`config.mk`:
```
export PLATFORM = ihp-sg13g2
export DESIGN_NAME = regfile_write_arbiter
export DESIGN_NICKNAME = d
export VERILOG_FILES = /design/src/rtl/regfile_write_arbiter.sv
export SDC_FILE = /design/constraint.sdc
export NUM_CORES = 1
export LEC_CHECK = 0
export ABC_AREA = 0
export BUFFER_PORTS_ARGS = -buffer_cell sg13g2_buf_4
export CORE_MARGIN = 20
export CORE_UTILIZATION = 30
export CTS_CLUSTER_SIZE = 4
export DETAILED_ROUTE_END_ITERATION = 12
export PLACE_DENSITY = 0.66
export SLEW_MARGIN = 10
export SYNTH_ARGS = -nofsm -noshare
export SYNTH_HDL_FRONTEND = slang
export SYNTH_SLANG_ARGS = --single-unit
export TNS_END_PERCENT = 50
```
`constraint.sdc`:
```
create_clock -name clk -period 3.6 [get_ports clk]
set_input_delay 0.36 -clock clk [delete_from_list [all_inputs] [get_ports clk]]
set_output_delay 0.36 -clock clk [all_outputs]
set_load 0.05 [all_outputs]
```
`src/rtl/regfile_write_arbiter.sv`:
```
// regfile_write_arbiter
//   Shares the single write port of the 8x8 register file (R0 hardwired to
//   zero) between NUM_REQ writeback sources. It uses round-robin arbitration
//   with a valid/ready handshake. The granted write is registered once and
//   then driven to the register file.
//
// Ports
//   clk        : rising-edge clock
//   rst        : asynchronous active-high reset
//   req_valid  : per-requester write pending
//   req_reg    : per-requester target register, requester i at [i*ADDR_W +: ADDR_W]
//   req_data   : per-requester write data, requester i at [i*DATA_W +: DATA_W]
//   req_ready  : one-hot accept; a handshake occurs on valid & ready
//   stall      : blocks new grants while the write port is unavailable
//   WriteReg   : registered register index to the register file
//   WriteData  : registered write data to the register file
//   RegWrite   : one-cycle write enable to the register file
//   zero_drops : saturating count of accepted writes that target R0
module regfile_write_arbiter #(
  parameter int NUM_REQ = 4,
  parameter int DATA_W  = 8,
  parameter int ADDR_W  = 3
) (
  input  logic                       clk,
  input  logic                       rst,
  input  logic [NUM_REQ-1:0]         req_valid,
  input  logic [NUM_REQ*ADDR_W-1:0]  req_reg,
  input  logic [NUM_REQ*DATA_W-1:0]  req_data,
  output logic [NUM_REQ-1:0]         req_ready,
  input  logic                       stall,
  output logic [ADDR_W-1:0]          WriteReg,
  output logic [DATA_W-1:0]          WriteData,
  output logic                       RegWrite,
  output logic [7:0]                 zero_drops
);

  localparam int PTR_W = (NUM_REQ > 1) ? $clog2(NUM_REQ) : 1;

  logic [PTR_W-1:0]  last_grant_q, last_grant_d;
  logic [ADDR_W-1:0] write_reg_q, write_reg_d;
  logic [DATA_W-1:0] write_data_q, write_data_d;
  logic              reg_write_q, reg_write_d;
  logic [7:0]        zero_drops_q, zero_drops_d;

  logic              grant_found;
  logic [PTR_W-1:0]  grant_idx;
  logic [PTR_W-1:0]  cand;
  logic              handshake;
  logic [ADDR_W-1:0] sel_reg;
  logic [DATA_W-1:0] sel_data;

  // Round-robin search. The search starts one past the last winner, so the
  // most recently served requester has the lowest priority.
  always_comb begin
    grant_found = 1'b0;
    grant_idx   = '0;
    cand        = '0;
    for (int k = 1; k <= NUM_REQ; k++) begin
      cand = PTR_W'((int'(last_grant_q) + k) % NUM_REQ);
      if (!grant_found && req_valid[cand]) begin
        grant_found = 1'b1;
        grant_idx   = cand;
      end
    end
  end

  // Ready is suppressed during stall and reset, so no handshake can occur then.
  always_comb begin
    req_ready = '0;
    handshake = grant_found && !stall && !rst;
    if (handshake) begin
      req_ready[grant_idx] = 1'b1;
    end
  end

  // Select the winner's target register and data.
  always_comb begin
    sel_reg  = '0;
    sel_data = '0;
    for (int i = 0; i < NUM_REQ; i++) begin
      if (grant_idx == PTR_W'(i)) begin
        sel_reg  = req_reg[i*ADDR_W +: ADDR_W];
        sel_data = req_data[i*DATA_W +: DATA_W];
      end
    end
  end

  // Next-state logic for the output stage and the pointer. When no handshake
  // occurs, the write enable drops and the index and data hold. A write to R0
  // is still accepted but is only counted.
  always_comb begin
    last_grant_d = last_grant_q;
    write_reg_d  = write_reg_q;
    write_data_d = write_data_q;
    reg_write_d  = 1'b0;
    zero_drops_d = zero_drops_q;
    if (handshake) begin
      last_grant_d = grant_idx;
      write_reg_d  = sel_reg;
      write_data_d = sel_data;
      reg_write_d  = (sel_reg != '0);
      if (sel_reg == '0 && zero_drops_q != 8'hFF) begin
        zero_drops_d = zero_drops_q + 8'd1;
      end
    end
  end

  always_ff @(posedge clk or posedge rst) begin
    if (rst) begin
      last_grant_q <= PTR_W'(NUM_REQ - 1);
      write_reg_q  <= '0;
      write_data_q <= '0;
      reg_write_q  <= 1'b0;
      zero_drops_q <= '0;
    end else begin
      last_grant_q <= last_grant_d;
      write_reg_q  <= write_reg_d;
      write_data_q <= write_data_d;
      reg_write_q  <= reg_write_d;
      zero_drops_q <= zero_drops_d;
    end
  end

  assign WriteReg   = write_reg_q;
  assign WriteData  = write_data_q;
  assign RegWrite   = reg_write_q;
  assign zero_drops = zero_drops_q;

endmodule

```
* Word-level counts from Yosys, hierarchy flattened
Index checks and enable logic that the tools add are counted.
W data, S select, Z words.
** Storage, ports and cells
- Flip-flop bits (word level) :: 22
- Latch bits :: 0
- RAM bits :: 0
- Memory bits (read-only) :: 0
- Bits of input ports :: 51
- Output and inout bits :: 24
- Word-level logic and storage cells :: 64
- Memories kept :: 0
** Cells by class
- Add/subtract/negate cells :: 5
- $mul :: 0
- Divide/modulo/power cells :: 0
- Order comparisons :: 6
- Equality and inequality tests :: 4
- Shift operators :: 0
- Mux-type cells :: 28
- Bitwise operators :: 0
- Reductions and logical operators :: 16
** Operator list (count)
- $mux W8 :: 4
- $lt A2 B3 Y1 const B :: 5
- $mux W3 :: 4
- $mux W1 :: 10
- $add A8 B1 Y8 const B :: 1
- $bmux W1 S2 :: 4
- $mux W2 :: 4
- $ne A8 B8 Y1 const B :: 1
- $logic_and A1 B1 Y1 :: 7
- $logic_not A1 Y1 :: 5
- $add A2 B1 Y2 const B :: 2
- $add A2 B2 Y2 const B :: 2
- $eq A2 B2 Y1 const B :: 2
- $mux W4 :: 1
- $logic_not A3 Y1 :: 1
- $reduce_bool A3 Y1 :: 1
- $demux W1 S2 :: 1
- $eq A2 B1 Y1 const B :: 1
- $ge A2 B1 Y1 const B :: 1
- $logic_not A2 Y1 :: 1
- $reduce_and A2 Y1 :: 1

* Longest topological paths before layout
Gate-level depths: netlist (run 1).
- Depth after elaboration :: 21
- Mapped depth :: 8
- Mapped depth without buffers :: 7

* Worst setup path before layout (run 1)
Ideal clock, no wire load.
- Kind :: input to output
- Start :: in req_valid[3]
- End :: out req_ready[3]
- Data arrival time :: 1.538 ns
- Required time :: 3.240 ns
- Setup slack :: 1.702 ns
- Cell stages on the path :: 7
- Buffers on the path :: 2
- Cells stage by stage :: nor2b_1 a21oi_1 o21ai_1 buf_4 buf_1 inv_1 nor3_1
** On the way
- Longest elaborated chain between the ends :: 17
- Elaborated cells between the ends (all ways) :: 30
- Classes of those cells :: 2 x order compare; 19 x mux; 9 x reduce/logical
** RTL lines
- from (decl) :: line 26 : input logic [NUM_REQ-1:0] req_valid,
- $bmux W1 S2 :: line 60 : if (!grant_found && req_valid[cand]) begin
- $mux W1 (not written as such) :: line 60
- $mux W1 :: line 60
- $logic_not A1 Y1 :: line 60
- $logic_and A1 B1 Y1 :: line 60
- $mux W1 :: line 60
- $logic_not A1 Y1 :: line 60
- $logic_and A1 B1 Y1 :: line 60
- $mux W1 :: line 60
- $logic_not A1 Y1 :: line 60
- $logic_and A1 B1 Y1 :: line 60
- $mux W2 :: line 60
- $lt A2 B3 Y1 (not written as such) or $ge A2 B1 Y1 (tied branches) :: line 72 : req_ready[grant_idx] = 1'b1;
- $logic_and A1 B1 Y1 (not written as such) :: line 72
- $mux W1 (not written as such) :: line 72
- $demux W1 S2 :: line 72
- $mux W4 (*) :: line 71 : if (handshake) begin
- to (decl) :: line 29 : output logic [NUM_REQ-1:0] req_ready,
Every way passes the cells marked *; elsewhere a longest branch is shown, timed or not. The select of a mux whose other input is x is not followed.

* Final worst setup path (run 1)
- Start :: in req_valid[3]
- End :: out req_ready[2]
Same word-level chain as after synthesis.

==> qor.csv, run 1 <==
metric;value;unit
core_area;7190;um^2
ir_drop;1.45;mV
yosys-top-cells-count;dfrbpq_1, mux2_1, mux4_1;
hold_depth;1;
rr_worst_depth;8;
worst_setup_path_start_kind;input pin;
syn_area_per_cell;23.2;um^2
endpoint_kind;output port;
setup_violations;0;
root_buffer;buf_4;
clock_path_buffers;2;
crit_fanout;6;
cts_sinks;22;
max_clock_freq;480;MHz
numCtsBuffers;5;
busiest_layer;Metal2;
clkTransAtPathRegs;0.04;ns
cts_setup_buffers;0;
start_util;31.4;%
p_leak;264;nW
netlist_instances;97;
slew_headroom;81.9;%
wirelength;5.92;mm
dr_wl_metal4;14;um
holdWs;0.302;ns
tapCellCount;0;
cp.arrival;1.72;ns
vias_per_cell;5.58;
cts_tree;built;
rsz0062_at_grt;no;
port-buffer-count;74;
drive_gt1_share;44.2;%
vias;1010;
clkLatencyLatePin;0.19;ns
setup_tns;0;ns
netlist_area;2250;um^2
yosysMostFrequentCell;dfrbpq_1;
h-tree-depth;2;
syn_nets;148;
post-synth-top-area-cell;dfrbpq_1;
drv_slew;0;
yosysWarningCount;1;
cts_hold_repair.buffers;0;
outcome;finished clean;
metal2_length;3.49;mm
grt_max_degree;9;
gr-usage-all-layers;5.18;%
grt_pass1_wl;8.67;mm
regArea;1080;um^2
dieHeight;127;um
layout_min_cycle_time;2.08;ns
layout.nets;232;
drv_fanout;0;
routedWlPerCell;32.7;um
gp_congestion;0.542;
clock_skew;0.00558;ns
worstHoldPathType;reg2reg;
use_metal3;7.34;%
dp_hpwl;5.21;mm
synth_flop_cell;dfrbpq_1;
p_total;1.01;mW
area_growth;52.0;%
finalCritPeriodShare;57.9;%
drt_first_pass_iters;4;
yosys.area.top_type_share;47.8;%
cp.required;3.24;ns
grt_pass1_vias;1111;
drc;0;
ys_ff_latch;22;
synth_area_leaders;dfrbpq_1, mux4_1, mux2_1;
grt-ovfl-total;0;
ctsResizeCount;0;
worst_pin_slew;0.453;ns
diodes;0;
ys_seq_area_share;47.8;%
wl_metal3;2.42;mm
drt_iter0_drc;37;
n_fill_cell;414;
worstSetupPathType;in2out;
io_pins;75;
antenna_found_initial;0;
finalHoldViolations;0;
fp.dieW;127;um
max_cap_viol_count;0;
power.density;296;nW/um^2
drtAntennaViolNets;0;
multi_input_area;1120;um^2
netlist-cell-type-count;25;
gr-usage-metal2;14.3;%
die_area;16000;um^2
grt_use_metal4;0;%
rows;22;
-- critical path, stage by stage --
cell	delay (ns)
buf_4	0.08
nor2b_1	0.13
a21oi_1	0.05
o21ai_1	0.37
buf_1	0.28
buf_1	0.24
nor3_1	0.09
buf_4	0.12
-- report_power, final --
| group | total, mW | switching, mW | internal [mW] |
|---|---|---|---|
| logic | 0.435 | 0.218 | 0.216 |
| clock network | 0.104 | 0.0508 | 0.0528 |
| registers | 0.476 | 0.0403 | 0.436 |
-- logic make-up (layout without fill, tap and decap cells) --
| family | after synthesis | after routing | share of synthesized area [%] |
|---|---|---|---|
| AOI/OAI and AO/OA | 6 | 6 | 2.66 |
| DFF | 22 | 22 | 47.8 |
| muxes | 24 | 24 | 29.1 |
| buffers and inverters | 7 | 91 | 2.42 |
| and+or+nand+nor | 31 | 31 | 13.5 |
| xor gates and xnor gates | 7 | 7 | 4.51 |
-- registers in the layout, indices dropped and copies added, names as in the netlist --
name / count
RegWrite: 1
WriteData: 8
WriteReg: 3
last_grant_q: 2
zero_drops: 8
-- metrics by stage --
stage	setup WS, ns	instance area [um^2]	util, %	std cells
floorplan	1.70	2250	-	97
global placement	1.52	3340	46.5	174
detailed placement	1.45	3340	46.5	174
CTS	1.47	3430	47.7	181
global route	1.38	3430	47.7	181
finish	1.52	3430	47.7	181
-- path summary, 6_finish.rpt --
check	startpoint	end	slack (ns)
setup / recovery	req_valid[3]	req_ready[2]	1.52
hold / removal	zero_drops[5]	zero_drops[5]	0.30
setup reg to reg	last_grant_q[1]	zero_drops[4]	1.68
hold reg to reg	zero_drops[5]	zero_drops[5]	0.30
max in group asynchronous	rst	last_grant_q[0]	2.77
min in group asynchronous	rst	WriteData[5]	0.53
-- cell type report --
type                       count  share of cell area, %
clock buffer                   5                   2.12
clock inverter                 2                  0.318
inverter                       2                  0.318
multi-input combinational     68                   32.7
sequential                    22                   31.5
timing repair buffer          82                   33.1
-- metal layers --
layer / up-vias / part of all wire [%]
Metal1: 562 / -
Metal3: 4 / 41
Metal5: - / 0
Metal2: 444 / 59
Metal4: 0 / 0.24
-- placed cells by master (no fill, tap or decap) --
cell type and count:
a21o_1 1, a21oi_1 1, a22oi_1 1, and2_1 1, and3_1 3, buf_1 8
buf_4 79, dfrbpq_1 22, inv_1 4, mux2_1 13, mux4_1 11, nand2_1 6
nand2b_1 2, nand3_1 4, nand3b_1 2, nand4_1 2, nor2_1 2, nor2b_1 1
nor3_1 5, nor4_2 1, o21ai_1 3, or2_1 1, or3_1 1, xnor2_1 6
xor2_1 1
No activity file was read; power rests on OpenSTA's default activity.
==> run 2: changes to the inputs <==
--- a/config.mk
+++ b/config.mk
@@ -11,7 +11,7 @@
 export CORE_UTILIZATION = 30
 export CTS_CLUSTER_SIZE = 4
 export DETAILED_ROUTE_END_ITERATION = 12
-export PLACE_DENSITY = 0.66
+export PLACE_DENSITY = 0.68
 export SLEW_MARGIN = 10
 export SYNTH_ARGS = -nofsm -noshare
 export SYNTH_HDL_FRONTEND = slang
==> constraint.sdc (replaced) <==
create_clock -name clk -period 1.75 [get_ports clk]
set_input_delay 0.175 -clock clk [delete_from_list [all_inputs] [get_ports clk]]
set_output_delay 0.175 -clock clk [all_outputs]
set_load 0.05 [all_outputs]
==> run 2 against run 1 <==
Non-clock buffer count rose by 3; clock power up 110%; utilization increased by 0.71 points; flip-flop and latch count stayed put; hold slack worse by 0.018 ns; setup slack got worse by 1.4 ns.
==> qor.csv, run 2 (synthesized netlist as in run 1, its figures left out) <==
metric;value;unit
p_total;2.12;mW
drt_first_pass_iters;4;
clkLatencyLatePin;0.19;ns
slew_headroom;90.4;%
max_clock_freq;619;MHz
drv_slew;0;
wl_metal3;2.62;mm
wirelength;6.23;mm
worstSetupPathType;reg2reg;
clock_skew;0.00376;ns
max_cap_viol_count;0;
worstHoldPathType;in2reg;
crit_chain;mux2_1 > a22oi_1 > o21ai_1 > buf_8 > mux4_1 > nor4_2 > buf_2 > nand4_1 > xnor2_1;
cp.required;1.82;ns
port-buffer-count;74;
start_util;31.4;%
io_pins;75;
gr-usage-all-layers;5.38;%
metal2_length;3.52;mm
grt_max_degree;9;
crit_fanout;8;
finalHoldViolations;0;
gp_congestion;0.545;
max_stage_delay;0.23;ns
fp.dieW;127;um
layout_min_cycle_time;1.62;ns
grt_pass1_wl;9.06;mm
diodes;0;
ir_drop;6.33;mV
root_buffer;buf_4;
grt-ovfl-total;0;
dieHeight;127;um
worst_pin_slew;0.241;ns
final_common_cell;buf_4;
critPathSlowestCell;dfrbpq_2;
rows;22;
numCtsBuffers;5;
setup_tns;0;ns
outcome;finished clean;
layout_common_cells;buf_4, dfrbpq_1, mux2_1;
setup_violations;0;
endpoint_kind;flop;
drtAntennaViolNets;0;
area_growth;54.3;%
cts_tree;built;
drt_iter0_drc;50;
setup_slack;0.134;ns
place_ws;-0.0566;ns
power.density;609;nW/um^2
rsz0062_at_grt;no;
antenna_found_initial;0;
vias;1085;
crit_buf_inv;2;
cp.arrival;1.69;ns
routedWlPerCell;33.8;um
dp_hpwl;5.30;mm
vias_per_cell;5.90;
stdcell_area;3480;um^2
worst_setup_path_start_kind;flop;
die_area;16000;um^2
drv_fanout;0;
grt_pass1_vias;1177;
drc;0;
tapCellCount;0;
finalCritPeriodShare;92.4;%
clock_path_buffers;2;
n_fill_cell;417;
core_area;7190;um^2
cts_sinks;22;
clkTransAtPathRegs;0.05;ns
layout.nets;235;
dr_wl_metal4;86;um
post_dp_cell_area;3360;um^2
p_leak;260;nW
drive_gt1_share;47.8;%
path_delay_family;multiplexers;
h-tree-depth;2;
run 2: cell types whose count changed in the layout (fill, tap and decap cells not counted):
| cell | delta |
|---|---|
| buf_2 | +6 |
| buf_1 | -4 |
| buf_8 | +1 |
| dfrbpq_1 | -1 |
| dfrbpq_2 | +1 |
run 2: timing repair:
item | in CTS | in global routing
resized for setup | 1 | 2
setup endpoints to repair | 4 | 8
pin swaps | 1 | 1
hold buffers | 0 | 0
setup buffers | 2 | 1
run 2: layout make-up:
cell class | count | area [um^2] | area share [%]
Clock inverter | 2 | 10.9 | 0.313
Inverter | 2 | 10.9 | 0.313
Clock buffer | 5 | 72.6 | 2.09
Timing Repair Buffer | 85 | 1180 | 34.0
Multi-Input combinational cell | 68 | 1120 | 32.3
Sequential cell | 22 | 1080 | 31.1
run 2: worst min-delay path: cells and delay by family:
| kind | cells | cell delay [ns] |
|---|---|---|
| buf+inv | 1 | 0.07 |
| simple gates | 2 | 0.19 |
run 2: report_power, final:
group | internal, mW | total, mW | switching (mW)
logic | 0.457 | 0.912 | 0.455
registers | 0.898 | 0.982 | 0.0834
clock network | 0.109 | 0.222 | 0.113
total | 1.46 | 2.12 | 0.651
run 2: layer usage:
layer | part of all wire [%] | vias to the layer above | global-route usage, %
Metal5 | 0 | - | 0
Metal4 | 1.4 | 0 | 0
Metal3 | 42 | 18 | 8.05
Metal2 | 56 | 498 | 14.3
Metal1 | - | 569 | -
run 2: path summary, 6_finish.rpt:
kind | from | end | slack [ns] | cells past startpoint
max | last_grant_q[1] | zero_drops[4] | 0.13 | 9
min in group asynchronous | rst | zero_drops[7] | 0.37 | 2
max reg2reg | last_grant_q[1] | zero_drops[4] | 0.13 | 9
min | stall | RegWrite | 0.28 | 3
max in group asynchronous | rst | WriteData[0] | 1.08 | 3
min reg2reg | zero_drops[1] | zero_drops[1] | 0.31 | 1
run 2: stage by stage:
step / cells / hold WS [ns] / utilization, %
floorplan: 97 / 0.281 / -
global placement: 174 / 0.287 / 46.8
detailed placement: 174 / 0.299 / 46.8
CTS: 183 / 0.282 / 48.2
global route: 184 / 0.296 / 48.4
finish: 184 / 0.284 / 48.4
==> run 3: changes to the inputs <==
--- a/config.mk
+++ b/config.mk
@@ -12,6 +12,7 @@
 export CTS_CLUSTER_SIZE = 4
 export DETAILED_ROUTE_END_ITERATION = 12
 export PLACE_DENSITY = 0.68
+export SETUP_SLACK_MARGIN = 0.4
 export SLEW_MARGIN = 10
 export SYNTH_ARGS = -nofsm -noshare
 export SYNTH_HDL_FRONTEND = slang
==> run 3 against run 2 <==
Setup slack improved by 0.076 ns; highest routed layer unchanged; critical path depth unchanged; critical path type unchanged; power increased by 11%; sequential share of layout area fell by 3.1 points; utilization is 5.5 points higher.
==> qor.csv, run 3 (synthesized netlist as in run 1, its figures left out) <==
metric;value;unit
outcome;finished clean;
drt_first_pass_iters;4;
gp_congestion;0.550;
worst_setup_path_start_kind;flop;
clock_path_buffers;2;
layout.nets;253;
rsz0062_at_grt;yes;
worst_pin_slew;0.249;ns
io_pins;75;
drt_iter0_drc;62;
r2r_slack;0.21;ns
clkTransAtPathRegs;0.05;ns
antenna_found_initial;0;
cts_tree;built;
place_ws;0.00775;ns
drc;0;
metal2_length;3.55;mm
clock_skew;0.00895;ns
worstHoldPathType;reg2reg;
drive_gt1_share;47.8;%
slew_headroom;90.1;%
start_util;31.4;%
diodes;0;
final_common_cell;buf_4;
worstSetupPathType;reg2reg;
dpl.cell_count;175;
grt-ovfl-total;0;
h-tree-depth;2;
routedWlPerCell;31.3;um
port-buffer-count;74;
grt_pass1_vias;1247;
holdPathEnd;zero_drops[4];
max_cap_viol_count;0;
vias;1101;
setup_slack;0.209;ns
drv_fanout;0;
tapCellCount;0;
post_dp_cell_area;3370;um^2
p_leak;247;nW
gr-usage-all-layers;5.45;%
numCtsBuffers;5;
stdcell_area;3870;um^2
rr_worst_depth;9;
rows;22;
dp_hpwl;5.16;mm
area_growth;71.7;%
layout_common_cells;buf_4, dfrbpq_1, buf_1;
die_area;16000;um^2
cts_hold_repair.buffers;0;
wirelength;6.36;mm
hp-start;zero_drops[4];
ir_drop;5.97;mV
r2r_start;last_grant_q[1];
power.density;605;nW/um^2
root_buffer;buf_4;
cp.arrival;1.62;ns
fp.dieW;127;um
drtAntennaViolNets;0;
finalCritPeriodShare;88.0;%
layout_min_cycle_time;1.54;ns
drv_slew;0;
cp-startpoint;last_grant_q[1];
setup_tns;0;ns
n_fill_cell;391;
r2r_end;zero_drops[1];
core_area;7190;um^2
p_total;2.34;mW
cp.required;1.83;ns
final_cells;203;
grt_pass1_wl;9.12;mm
crit_fanout;7;
endpoint_kind;flop;
finalHoldViolations;0;
grt_max_degree;9;
clkLatencyLatePin;0.20;ns
setup_violations;0;
dieHeight;127;um
dr_wl_metal4;56;um
max_clock_freq;649;MHz
cts_sinks;22;
hold_depth;1;
vias_per_cell;5.42;
wl_metal3;2.75;mm
[run 3: changes by cell type in the layout (fill, tap and decap cells not counted), sizes merged]
cell / before / now
buf: 90 / 109
[run 3: worst max path at each step]
stage | end
detailed placement | zero_drops[4]
global placement | zero_drops[4]
finish | zero_drops[1]
floorplan | zero_drops[4]
global route | zero_drops[1]
CTS | zero_drops[1]
[run 3: repair_timing]
item / in CTS / in global routing
gates resized for setup: 22 / 8
setup buffers: 17 / 3
pin swaps: 6 / 2
endpoints found under the setup margin: 19 / 21
[run 3: layout make-up]
| cell class | instances | area, um^2 | share of cell area (%) |
|---|---|---|---|
| timing repair buffer | 103 | 1530 | 39.6 |
| multi-input combinational | 68 | 1140 | 29.5 |
| sequential | 22 | 1080 | 28.0 |
| clock buffer | 6 | 79.8 | 2.06 |
| inverter | 2 | 23.6 | 0.610 |
| clock inverter | 2 | 10.9 | 0.281 |
[run 3: layer usage]
layer	GRT usage, %	part of all wire (%)
Metal2	14.1	56
Metal3	8.43	43
Metal4	0	0.88
Metal5	0	0
[run 3: critical path: stages (launching register included)]
cell and delay, ns:
dfrbpq_2 0.22, mux2_1 0.17, a22oi_1 0.08, o21ai_1 0.09, buf_8 0.10, mux4_1 0.19, nor4_2 0.25, buf_1 0.13
nand2_1 0.08, xnor2_1 0.11
[run 3: report_power, final]
part	switching [mW]	internal, mW
registers	0.0882	0.900
logic	0.507	0.620
clock network	0.110	0.115
[run 3: per-stage QoR]
stage	util, %	hold WS (ns)
6_report	53.8	0.301
5_1_grt	53.8	0.315
4_1_cts	52.4	0.304
3_5_place_dp	46.9	0.294
3_3_place_gp	46.9	0.287
2_1_floorplan	-	0.281
